<file path="config.mk">
export PLATFORM = ihp-sg13g2
export DESIGN_NAME = ahb_req_arbiter
export DESIGN_NICKNAME = d
export VERILOG_FILES = /design/src/rtl/ahb_req_arbiter.sv
export SDC_FILE = /design/constraint.sdc
export NUM_CORES = 1
export LEC_CHECK = 0
export ABC_AREA = 1
export BUFFER_PORTS_ARGS = -buffer_cell sg13g2_buf_2
export CORE_MARGIN = 35
export CORE_UTILIZATION = 44
export DETAILED_ROUTE_END_ITERATION = 8
export GPL_TIMING_DRIVEN = 0
export PLACE_DENSITY = 0.75
export SYNTH_ARGS = -nofsm -noshare
export SYNTH_HDL_FRONTEND = slang
export SYNTH_SLANG_ARGS = --single-unit
</file>
<file path="constraint.sdc">
create_clock -name Hclk -period 1.1 [get_ports Hclk]
set_input_delay 0.33 -clock Hclk [delete_from_list [all_inputs] [get_ports Hclk]]
set_output_delay 0.33 -clock Hclk [all_outputs]
set_load 0.02 [all_outputs]
</file>
<file path="src/rtl/ahb_req_arbiter.sv">
// ahb_req_arbiter: round-robin arbiter that shares one AHB-lite slave port
// between NUM_MASTERS local requesters, one single NONSEQ transfer per grant.
// Ports: Hclk, Hreset (sync, active-high); per-master m_req/m_addr/m_write/
//   m_wdata in, m_gnt/m_ack out; m_err/m_rdata completion status; busy;
//   Haddr/Hwrite/Htrans/Hwdata/Hreadyin to the bridge, Hreadyout/Hresp/Hrdata
//   from it.
// Optional: define ARB_TIMEOUT_EN to force completion with m_err=1 after
//   TIMEOUT_CYCLES stalled cycles in ADDR or DATA.
module ahb_req_arbiter #(
   parameter int NUM_MASTERS    = 2,
   parameter int TIMEOUT_CYCLES = 16
) (
   input  logic                      Hclk,
   input  logic                      Hreset,
   input  logic [NUM_MASTERS-1:0]    m_req,
   input  logic [NUM_MASTERS*32-1:0] m_addr,
   input  logic [NUM_MASTERS-1:0]    m_write,
   input  logic [NUM_MASTERS*32-1:0] m_wdata,
   output logic [NUM_MASTERS-1:0]    m_gnt,
   output logic [NUM_MASTERS-1:0]    m_ack,
   output logic                      m_err,
   output logic [31:0]               m_rdata,
   output logic                      busy,
   output logic [31:0]               Haddr,
   output logic                      Hwrite,
   output logic [1:0]                Htrans,
   output logic [31:0]               Hwdata,
   output logic                      Hreadyin,
   input  logic                      Hreadyout,
   input  logic [1:0]                Hresp,
   input  logic [31:0]               Hrdata
);

   typedef enum logic [1:0] {
      S_IDLE,
      S_ADDR,
      S_DATA
   } state_t;

   localparam logic [1:0] HT_IDLE   = 2'b00;
   localparam logic [1:0] HT_NONSEQ = 2'b10;

   state_t                   state_q, state_d;
   logic [1:0]               rr_ptr_q, rr_ptr_d;
   logic [1:0]               idx_q, idx_d;
   logic [NUM_MASTERS-1:0]   gnt_q, gnt_d;
   logic [NUM_MASTERS-1:0]   ack_q, ack_d;
   logic                     err_q, err_d;
   logic [31:0]              rdata_q, rdata_d;
   logic [31:0]              addr_q, addr_d;
   logic                     write_q, write_d;
   logic [31:0]              wdata_q, wdata_d;
`ifdef ARB_TIMEOUT_EN
   logic [15:0]              cnt_q, cnt_d;
`endif

   logic                     sel_found;
   logic [1:0]               sel_idx;
   logic [31:0]              sel_addr;
   logic [31:0]              sel_wdata;
   logic                     sel_write;
   logic                     cpl;
   logic                     cpl_err;
   logic                     cpl_cap;

   // First requester at or after rr_ptr, wrapping.
   always_comb begin
      sel_found = 1'b0;
      sel_idx   = '0;
      for (int k = 0; k < NUM_MASTERS; k++) begin
         if (!sel_found && m_req[(int'(rr_ptr_q) + k) % NUM_MASTERS]) begin
            sel_found = 1'b1;
            sel_idx   = 2'((int'(rr_ptr_q) + k) % NUM_MASTERS);
         end
      end
      sel_addr  = '0;
      sel_wdata = '0;
      sel_write = 1'b0;
      for (int i = 0; i < NUM_MASTERS; i++) begin
         if (sel_idx == 2'(i)) begin
            sel_addr  = m_addr[32*i +: 32];
            sel_wdata = m_wdata[32*i +: 32];
            sel_write = m_write[i];
         end
      end
   end

   always_comb begin
      state_d  = state_q;
      rr_ptr_d = rr_ptr_q;
      idx_d    = idx_q;
      gnt_d    = gnt_q;
      ack_d    = '0;
      err_d    = 1'b0;
      rdata_d  = rdata_q;
      addr_d   = addr_q;
      write_d  = write_q;
      wdata_d  = wdata_q;
`ifdef ARB_TIMEOUT_EN
      cnt_d    = cnt_q;
`endif
      cpl      = 1'b0;
      cpl_err  = 1'b0;
      cpl_cap  = 1'b0;

      unique case (state_q)
         S_IDLE: begin
            if (sel_found) begin
               state_d = S_ADDR;
               idx_d   = sel_idx;
               addr_d  = sel_addr;
               wdata_d = sel_wdata;
               write_d = sel_write;
               for (int i = 0; i < NUM_MASTERS; i++) begin
                  gnt_d[i] = (sel_idx == 2'(i));
               end
`ifdef ARB_TIMEOUT_EN
               cnt_d = '0;
`endif
            end
         end
         S_ADDR: begin
            if (Hreadyout) begin
               state_d = S_DATA;
            end
`ifdef ARB_TIMEOUT_EN
            else if (cnt_q == 16'(TIMEOUT_CYCLES - 1)) begin
               cpl     = 1'b1;
               cpl_err = 1'b1;
            end else begin
               cnt_d = cnt_q + 16'd1;
            end
`endif
         end
         S_DATA: begin
            if (Hreadyout) begin
               cpl     = 1'b1;
               cpl_err = (Hresp != 2'b00);
               cpl_cap = !write_q;
            end
`ifdef ARB_TIMEOUT_EN
            else if (cnt_q == 16'(TIMEOUT_CYCLES - 1)) begin
               cpl     = 1'b1;
               cpl_err = 1'b1;
            end else begin
               cnt_d = cnt_q + 16'd1;
            end
`endif
         end
         default: state_d = S_IDLE;
      endcase

      // Ack is registered, so the ack cycle itself is spent in IDLE.
      if (cpl) begin
         state_d  = S_IDLE;
         ack_d    = gnt_q;
         err_d    = cpl_err;
         gnt_d    = '0;
         rr_ptr_d = (idx_q == 2'(NUM_MASTERS - 1)) ? 2'd0 : idx_q + 2'd1;
         if (cpl_cap) begin
            rdata_d = Hrdata;
         end
      end
   end

   always_ff @(posedge Hclk) begin
      if (Hreset) begin
         state_q  <= S_IDLE;
         rr_ptr_q <= '0;
         idx_q    <= '0;
         gnt_q    <= '0;
         ack_q    <= '0;
         err_q    <= 1'b0;
         rdata_q  <= '0;
         addr_q   <= '0;
         write_q  <= 1'b0;
         wdata_q  <= '0;
`ifdef ARB_TIMEOUT_EN
         cnt_q    <= '0;
`endif
      end else begin
         state_q  <= state_d;
         rr_ptr_q <= rr_ptr_d;
         idx_q    <= idx_d;
         gnt_q    <= gnt_d;
         ack_q    <= ack_d;
         err_q    <= err_d;
         rdata_q  <= rdata_d;
         addr_q   <= addr_d;
         write_q  <= write_d;
         wdata_q  <= wdata_d;
`ifdef ARB_TIMEOUT_EN
         cnt_q    <= cnt_d;
`endif
      end
   end

   assign m_gnt    = gnt_q;
   assign m_ack    = ack_q;
   assign m_err    = err_q;
   assign m_rdata  = rdata_q;
   assign busy     = (state_q != S_IDLE);
   assign Haddr    = addr_q;
   assign Hwrite   = write_q;
   assign Htrans   = (state_q == S_ADDR) ? HT_NONSEQ : HT_IDLE;
   assign Hwdata   = wdata_q;
   assign Hreadyin = 1'b1;

endmodule

</file>
==> impl_summary.log, run 1 <==
INFO  metric status = finished, violations left
INFO  metric failed_checks = max-fanout violations, negative setup slack
INFO  metric cellLeakagePower = between 400 and 500 nW
INFO  metric floorplan.tapcells = 0
INFO  metric post-dp-hpwl = about 27000 um
INFO  metric post_synthesis_compound_gate_area_fraction = 0.0145
INFO  metric layout_stage_area_growth_over_the_synthesis_result = 57.6%
INFO  metric clkTransAtPathRegs = 30 ps
INFO  metric power_per_cell_area = 731 nW/um^2
INFO  metric numnets_final = 1309
INFO  metric totalNegativeSetupSlack = -3230 ps
INFO  metric clockBufferDepth = 2
INFO  metric number_of_buffers_created_by_cts = 17
INFO  metric crit_path_cell_trace = nor2_2 > inv_2 > nor2_2 > buf_8 > nand2_2 > buf_8 > buf_16 > buf_16 > buf_16 > nor2b_1 > nor2_1 > nor2_1
INFO  metric hold_violations = 0
INFO  metric yosys.area.top_type = sg13g2_dfrbpq_1
INFO  metric filler_cell_count = about 1.0k
INFO  metric floorplan_die_area = 48000 um^2
INFO  metric critical_path.slowest_cell = sg13g2_dfrbpq_2
INFO  metric vdd_ir_drop_max = approximately 0.014 V
INFO  metric unrepaired_setup_endpoints_after_global_routing = true
INFO  metric placementRows = 38
INFO  metric detail_route.drc_violations = 0
INFO  metric global_route.overflow_total = 0
INFO  metric finalNonFillerCells = between 1k and 1.5k
INFO  metric grt_start_max_net_pins = 17
INFO  metric antenna_left = 0
INFO  metric setup_viol_count_final = 67
INFO  metric synth_cell_types = 20
INFO  metric clock_tree_from_tritoncts = built
INFO  metric grt_pass1_vias = approximately 5.7k
INFO  metric grt_pass1_wl = approximately 46000 um
INFO  metric syn_area = 9770 um^2
INFO  metric netlist.area_leader.share = 0.532
INFO  metric finalClockSkew = around 13 ps
INFO  metric die_h = between 200 and 250 um
INFO  metric drt_iter0_markers = 340
INFO  metric startpoint = state_q[1]
INFO  metric critPathMaxStageDelay = between 150 and 200 ps
INFO  metric critical_path_class = reg -> reg
INFO  metric slew_headroom = 0.904
INFO  metric kind_of_start_point_of_the_critical_path = flip-flop
INFO  metric totalWireLength = 32900 um
INFO  metric avg_vias_per_cell = just under 5
INFO  metric clk-insertion-delay-late = roughly 300 ps
INFO  metric sequential_share_of_the_synthesized_area = 0.532
INFO  metric timing.critical_path.fanout_max = 8
INFO  metric synth_area_leaders = sg13g2_dfrbpq_1, sg13g2_nor2_1, sg13g2_nand2_1
INFO  metric wl_per_cell = approximately 29 um
INFO  metric clk_root_buffer_cell = sg13g2_buf_8
INFO  metric hold_path_class = in -> reg
INFO  metric final.setup.worst_slack = -111 ps
INFO  metric timing_worst_slew_pin_value = 241 ps
INFO  metric finalWorstPathRequiredPeriod = 1210 ps
INFO  metric synth_comb_area_leader = simple AND/OR/NAND/NOR gates
INFO  metric crit_path_end_kind = flip-flop
INFO  metric fin_area = 15400 um^2
INFO  metric critical-path-top-cell-by-count = sg13g2_buf_16
INFO  metric min_period_over_period = 1.10
INFO  metric synth_seq_cells = 106
INFO  metric core = ~21000 um^2
INFO  metric hold-worst-slack = 215 ps
INFO  metric global_route_usage_over_all_layers = 0.0878
INFO  metric min-delay-start = Hrdata[5]
INFO  metric gp_routability_congestion = between 0.6 and 0.7
INFO  metric max_cap_violations = 0
INFO  metric vias = about 5.7k
INFO  metric portBuffers = approximately 270
INFO  metric r2r_start = state_q[1]
INFO  metric drt-pass1-iter-count = 4
INFO  metric place_inst = 1101
INFO  metric initial_utilization = 0.457
INFO  metric placement.cell_area = between 10000 and 15000 um^2
INFO  metric h-tree-depth = 4
INFO  metric post_route_cells_drive_above_1_share = 0.381
INFO  metric cp.arrival = roughly 1400 ps
INFO  metric synthCells = 678
INFO  metric floorplan.die.width = ~220 um
INFO  metric synthXorXnorAreaFrac = 0
INFO  metric count_of_inserted_antenna_diode_cells = 0
INFO  metric synth-simple-area-share = 0.404
INFO  metric max_freq = roughly 0.83 GHz
INFO  metric ctsHoldBuffers = 0
INFO  metric num_io_pins = ~280
INFO  metric drv_fanout = 1
INFO  metric grt_antenna_before_repair = 0
INFO  metric data_required_time_of_the_critical_path = about 1300 ps
INFO  metric synthesis.yosys.warnings = 1
INFO  metric clock_sinks = 106
INFO  metric synth_mux_area_frac = 0
INFO  metric drv_slew = 0
INFO  metric post_synth.cell_area_avg = ~14 um^2
-- metrics by stage --
stage	power (mW)	setup WS (ps)	utilization
after floorplan	6.61	5.25	-
after global placement	7.28	-301	0.608
after detailed placement	7.39	-841	0.624
after CTS	11.1	-125	0.703
after global routing	11.6	-196	0.720
final	11.2	-111	0.720
-- logic make-up after synthesis --
group,after synthesis
other,2
AOI/OAI and AO/OA,15
DFF,106
buffers and inverters,54
and+or+nand+nor,501
-- layout make-up --
class | instances | area, um^2 | area share
Buffer | 45 | 666 | 0.0433
Clock buffer | 17 | 749 | 0.0487
Clock inverter | 6 | 32.7 | 0.00212
Inverter | 8 | 61.7 | 0.00401
Multi-Input combinational cell | 516 | 4340 | 0.282
Sequential cell | 106 | 5200 | 0.338
Tie cell | 108 | 784 | 0.0509
Timing Repair Buffer | 338 | 3560 | 0.231
-- layout by cell type, fill, tap and decap left out --
cell / instances
sg13g2_buf_2: 292
sg13g2_buf_1: 46
sg13g2_tiehi: 107
sg13g2_a21oi_2: 3
sg13g2_o21ai_1: 1
sg13g2_nor2_1: 157
sg13g2_nor3_1: 32
sg13g2_nand2b_1: 3
sg13g2_buf_16: 29
sg13g2_nor2b_2: 34
sg13g2_inv_1: 10
sg13g2_buf_4: 11
sg13g2_nand2_1: 146
sg13g2_dfrbpq_1: 104
sg13g2_a21oi_1: 11
sg13g2_tielo: 1
sg13g2_nor2_2: 31
sg13g2_nand3_1: 65
sg13g2_nor2b_1: 25
sg13g2_dfrbpq_2: 2
sg13g2_nand2_2: 8
sg13g2_buf_8: 22
sg13g2_inv_8: 1
sg13g2_inv_2: 3
-- synthesized netlist by cell type --
cell,instances
sg13g2_nor2_1,185
sg13g2_nand2_1,151
sg13g2_dfrbpq_1,106
sg13g2_nand3_1,65
sg13g2_nor2b_1,59
sg13g2_nor3_1,32
sg13g2_buf_1,21
sg13g2_buf_2,19
sg13g2_a21oi_1,13
sg13g2_buf_4,5
sg13g2_inv_1,5
sg13g2_inv_2,3
sg13g2_nand2_2,3
sg13g2_nand2b_1,3
sg13g2_nor2_2,3
sg13g2_a21oi_2,1
sg13g2_buf_8,1
sg13g2_o21ai_1,1
sg13g2_tiehi,1
sg13g2_tielo,1
-- where the power goes --
group / total (mW) / internal (mW) / switching [mW]
clock network: 3.31 / 2.19 / 1.12
registers: 5.70 / 5.60 / 0.0971
logic: 2.23 / 1.12 / 1.11
-- final timing paths --
kind / endpoint / slack (ps) / cells after the start
setup reg to reg: Hwdata[16] / -110 / 12
hold reg to reg: m_ack[0] / 290 / 1
setup / recovery: Hwdata[16] / -110 / 12
hold / removal: m_rdata[5] / 210 / 3
-- worst max-delay path, delay by kind of cell, from the launching register on --
kind,cells,cell delay [ps]
buffers and inverters,6,450
flip-flops,1,190
AND/OR/NAND/NOR,6,420
-- layer usage --
metal | up-vias | global-route usage | wire length [um]
Metal3 | 96 | 0.151 | 15400
Metal2 | 2520 | 0.206 | 16800
Metal5 | - | 0 | 0
Metal4 | 0 | 0 | 634
Metal1 | 3041 | - | -
-- sequential cells by signal, summed over array words and instances (netlist names) --
name / count
rr_ptr_q: 1
m_gnt: 2
m_ack: 2
m_rdata: 32
Hwrite: 1
state_q: 2
idx_q: 1
Hwdata: 32
Haddr: 32
m_err: 1
-- what timing repair did --
item,in CTS,in global routing
resized for setup,118,69
setup buffers,16,6
endpoints found under the setup margin,96,95
cloned,0,0
pin swaps,42,16
Power figures use the tool's default switching activity.
==> run 2, diff against run 1 <==
--- a/config.mk
+++ b/config.mk
@@ -10,8 +10,10 @@
 export CORE_MARGIN = 35
 export CORE_UTILIZATION = 44
 export DETAILED_ROUTE_END_ITERATION = 8
+export GPL_ROUTABILITY_DRIVEN = 0
 export GPL_TIMING_DRIVEN = 0
 export PLACE_DENSITY = 0.75
 export SYNTH_ARGS = -nofsm -noshare
 export SYNTH_HDL_FRONTEND = slang
 export SYNTH_SLANG_ARGS = --single-unit
+export TNS_END_PERCENT = 30
==> run 2 against run 1 <==
Net effect:
- final cell count decreased by 0.26%
- clock skew about the same
- the run still ends with max-fanout violations, negative setup slack unresolved
- total power decreased by 0.44%
- core utilization decreased by 0.65 points
- clock power about the same
- register-to-register slack got worse by 20 ps
- first-iteration DRC count decreased by 5.6%
- setup slack got worse by 15 ps
- global-route usage about the same
- flip-flop and latch count unchanged
- sequential share of layout area increased by 0.31 points
==> impl_summary.log, run 2 (same netlist as run 1, synthesis figures left out) <==
INFO  metric placement.cell_area = 13300 um^2 (unchanged)
INFO  metric drt-pass1-iter-count = 4 (unchanged)
INFO  metric die_h = 219 um (unchanged)
INFO  metric grt_pass1_vias = 5729 (was 5748)
INFO  metric r2r_start = state_q[1] (unchanged)
INFO  metric floorplan.die.width = 219 um (unchanged)
INFO  metric share_of_total_power_in_the_clock_network = 0.296 (was 0.295)
INFO  metric unrepaired_setup_endpoints_after_global_routing = true (unchanged)
INFO  metric layout_stage_area_growth_over_the_synthesis_result = 56.2% (was 57.6%)
INFO  metric final_common_cell = sg13g2_buf_2 (unchanged)
INFO  metric grt_antenna_before_repair = 0 (unchanged)
INFO  metric max_freq = 0.815 GHz (was 0.826 GHz)
INFO  metric drv_fanout = 1 (unchanged)
INFO  metric placementRows = 38 (unchanged)
INFO  metric antenna_left = 0 (unchanged)
INFO  metric numnets_final = 1306 (was 1309)
INFO  metric intPower = 8.89 mW (was 8.92 mW)
INFO  metric global_route_usage_over_all_layers = 0.0874 (was 0.0878)
INFO  metric power_per_cell_area = 734 nW/um^2 (was 731 nW/um^2)
INFO  metric portBuffers = 271 (unchanged)
INFO  metric clk_root_buffer_cell = sg13g2_buf_8 (unchanged)
INFO  metric critical_path_class = reg -> reg (unchanged)
INFO  metric route.metal4.wl = 517 um (was 634 um)
INFO  metric initial_utilization = 0.457 (unchanged)
INFO  metric status = finished, violations left (unchanged)
INFO  metric clkTransAtPathRegs = 30 ps (about the same)
INFO  metric clk-insertion-delay-late = 300 ps (about the same)
INFO  metric failed_checks = max-fanout violations, negative setup slack (unchanged)
INFO  metric vdd_ir_drop_max = 0.0164 V (was 0.0140 V)
INFO  metric max_cap_violations = 0 (unchanged)
INFO  metric drv_slew = 0 (unchanged)
INFO  metric h-tree-depth = 4 (unchanged)
INFO  metric number_of_buffers_created_by_cts = 17 (unchanged)
INFO  metric critical_path_buf_inv_count = 6 (unchanged)
INFO  metric power_switching = 2.31 mW (was 2.33 mW)
INFO  metric postLayoutCoreUtil = 0.714 (was 0.720)
INFO  metric detail_route.drc_violations = 0 (unchanged)
INFO  metric hold_path_class = in -> reg (unchanged)
INFO  metric cp.arrival = 1390 ps (was 1380 ps)
INFO  metric crit_path_end_kind = flip-flop (unchanged)
INFO  metric min_period_over_period = 1.12 (was 1.10)
INFO  metric setup_viol_count_final = 66 (was 67)
INFO  metric post-dp-hpwl = 27100 um (unchanged)
INFO  metric clockBufferDepth = 2 (unchanged)
INFO  metric vias = 5576 (was 5657)
INFO  metric totalNegativeSetupSlack = -3820 ps (was -3230 ps)
INFO  metric combPwrFrac = 0.195 (was 0.199)
INFO  metric power.sequential.fraction = 0.509 (was 0.507)
INFO  metric startpoint = state_q[1] (unchanged)
INFO  metric critical_path.slowest_cell = sg13g2_dfrbpq_2 (unchanged)
INFO  metric post_route_cells_drive_above_1_share = 0.365 (was 0.381)
INFO  metric drt_iter0_markers = 321 (was 340)
INFO  metric core = 21400 um^2 (unchanged)
INFO  metric totalWireLength = 32700 um (was 32900 um)
INFO  metric finalWorstPathRequiredPeriod = 1230 ps (was 1210 ps)
INFO  metric min-delay-start = Hrdata[5] (unchanged)
INFO  metric timing.reg2reg.setup_slack = -130 ps (was -110 ps)
INFO  metric floorplan.tapcells = 0 (unchanged)
INFO  metric kind_of_start_point_of_the_critical_path = flip-flop (unchanged)
INFO  metric timing_worst_slew_pin_value = 215 ps (was 241 ps)
INFO  metric wl_metal2 = 16800 um (about the same)
INFO  metric data_required_time_of_the_critical_path = 1270 ps (about the same)
INFO  metric fin_area = 15300 um^2 (was 15400 um^2)
INFO  metric post-layout-total-power = 11.2 mW (about the same)
INFO  metric global_route.overflow_total = 0 (unchanged)
INFO  metric critPathTopFamily = buffers and inverters (unchanged)
INFO  metric timing.critical_path.fanout_max = 8 (unchanged)
INFO  metric critPathMaxStageDelay = 190 ps (about the same)
INFO  metric grt_start_max_net_pins = 17 (unchanged)
INFO  metric final.setup.worst_slack = -127 ps (was -111 ps)
INFO  metric slew_headroom = 0.914 (was 0.904)
INFO  metric clock_tree_from_tritoncts = built (unchanged)
INFO  metric floorplan_die_area = 48000 um^2 (unchanged)
INFO  metric most-common-layout-cells = sg13g2_buf_2, sg13g2_nor2_1, sg13g2_nand2_1 (unchanged)
INFO  metric finalClockSkew = 13.1 ps (was 13.4 ps)
INFO  metric cellLeakagePower = 495 nW (was 491 nW)
INFO  metric num_io_pins = 275 (unchanged)
INFO  metric hold_violations = 0 (unchanged)
INFO  metric grt_pass1_wl = 45400 um (was 45700 um)
INFO  metric crit_path_cell_trace = nor2_2 > inv_2 > nor2_2 > buf_8 > nand2_2 > buf_8 > buf_16 > buf_16 > buf_16 > nor2b_1 > nor2_1 > nor2_1 (unchanged)
INFO  metric clock_sinks = 106 (unchanged)
INFO  metric critical-path-top-cell-by-count = sg13g2_buf_16 (unchanged)
INFO  metric wl_per_cell = 28.6 um (was 28.7 um)
INFO  metric route.metal3.wl = 15300 um (was 15400 um)
INFO  metric count_of_inserted_antenna_diode_cells = 0 (unchanged)
INFO  metric swShare = 0.206 (was 0.207)
INFO  metric avg_vias_per_cell = 4.89 (was 4.94)
==> run 2: changes by cell type in the layout (fill, tap and decap cells not counted), sizes merged <==
cell,change
buf,-3
==> run 2: worst paths after layout <==
check / endpoint / depth (start not counted)
max: Hwdata[16] / 12
min: m_rdata[5] / 3
max reg2reg: Hwdata[16] / 12
min reg2reg: m_ack[0] / 1
==> run 2: final cells by class <==
cell class	instances	area (um^2)
clock inverter	6	32.7
buffer	45	615
clock buffer	17	749
inverter	8	61.7
multi-input combinational	516	4270
timing repair buffer	335	3550
fill	1061	6120
sequential	106	5200
tie	108	784
==> run 2: power by group through the flow <==
stage / logic [mW] / clock network [mW] / registers (mW)
2_1_floorplan: 0.716 / 0 / 5.89
3_3_place_gp: 1.54 / 0 / 5.73
3_5_place_dp: 1.64 / 0 / 5.74
4_1_cts: 2.02 / 3.35 / 5.70
5_1_grt: 2.36 / 3.48 / 5.72
6_report: 2.18 / 3.31 / 5.70
==> run 2: per-stage QoR <==
stage               hold slack, ps  instances  setup WS, ps
finish                         215       1141          -127
global route                   191       1141          -220
CTS                            196       1136          -125
detailed placement             287       1101          -841
global placement               283       1055          -301
floorplan                      277        784          5.25
==> run 2: layer usage <==
metal	up-vias	track usage	share of wire
Metal5	-	0	0.00012
Metal4	2	0	0.016
Metal3	78	0.150	0.47
Metal2	2464	0.205	0.51
Metal1	3032	-	-
==> run 2: worst reg2reg max path: cells and delay by family, from the launching register on <==
family        cells  stage delay, ps
simple gates      6             430
flops             1             190
buf+inv           6             470
==> run 2: repair_timing <==
item,in CTS,in global routing
pin swaps,38,15
hold buffers,0,0
setup endpoints to repair,96,95
setup buffers,13,6
hold endpoints to repair,0,0
gates resized for setup,111,54
cloned,0,0
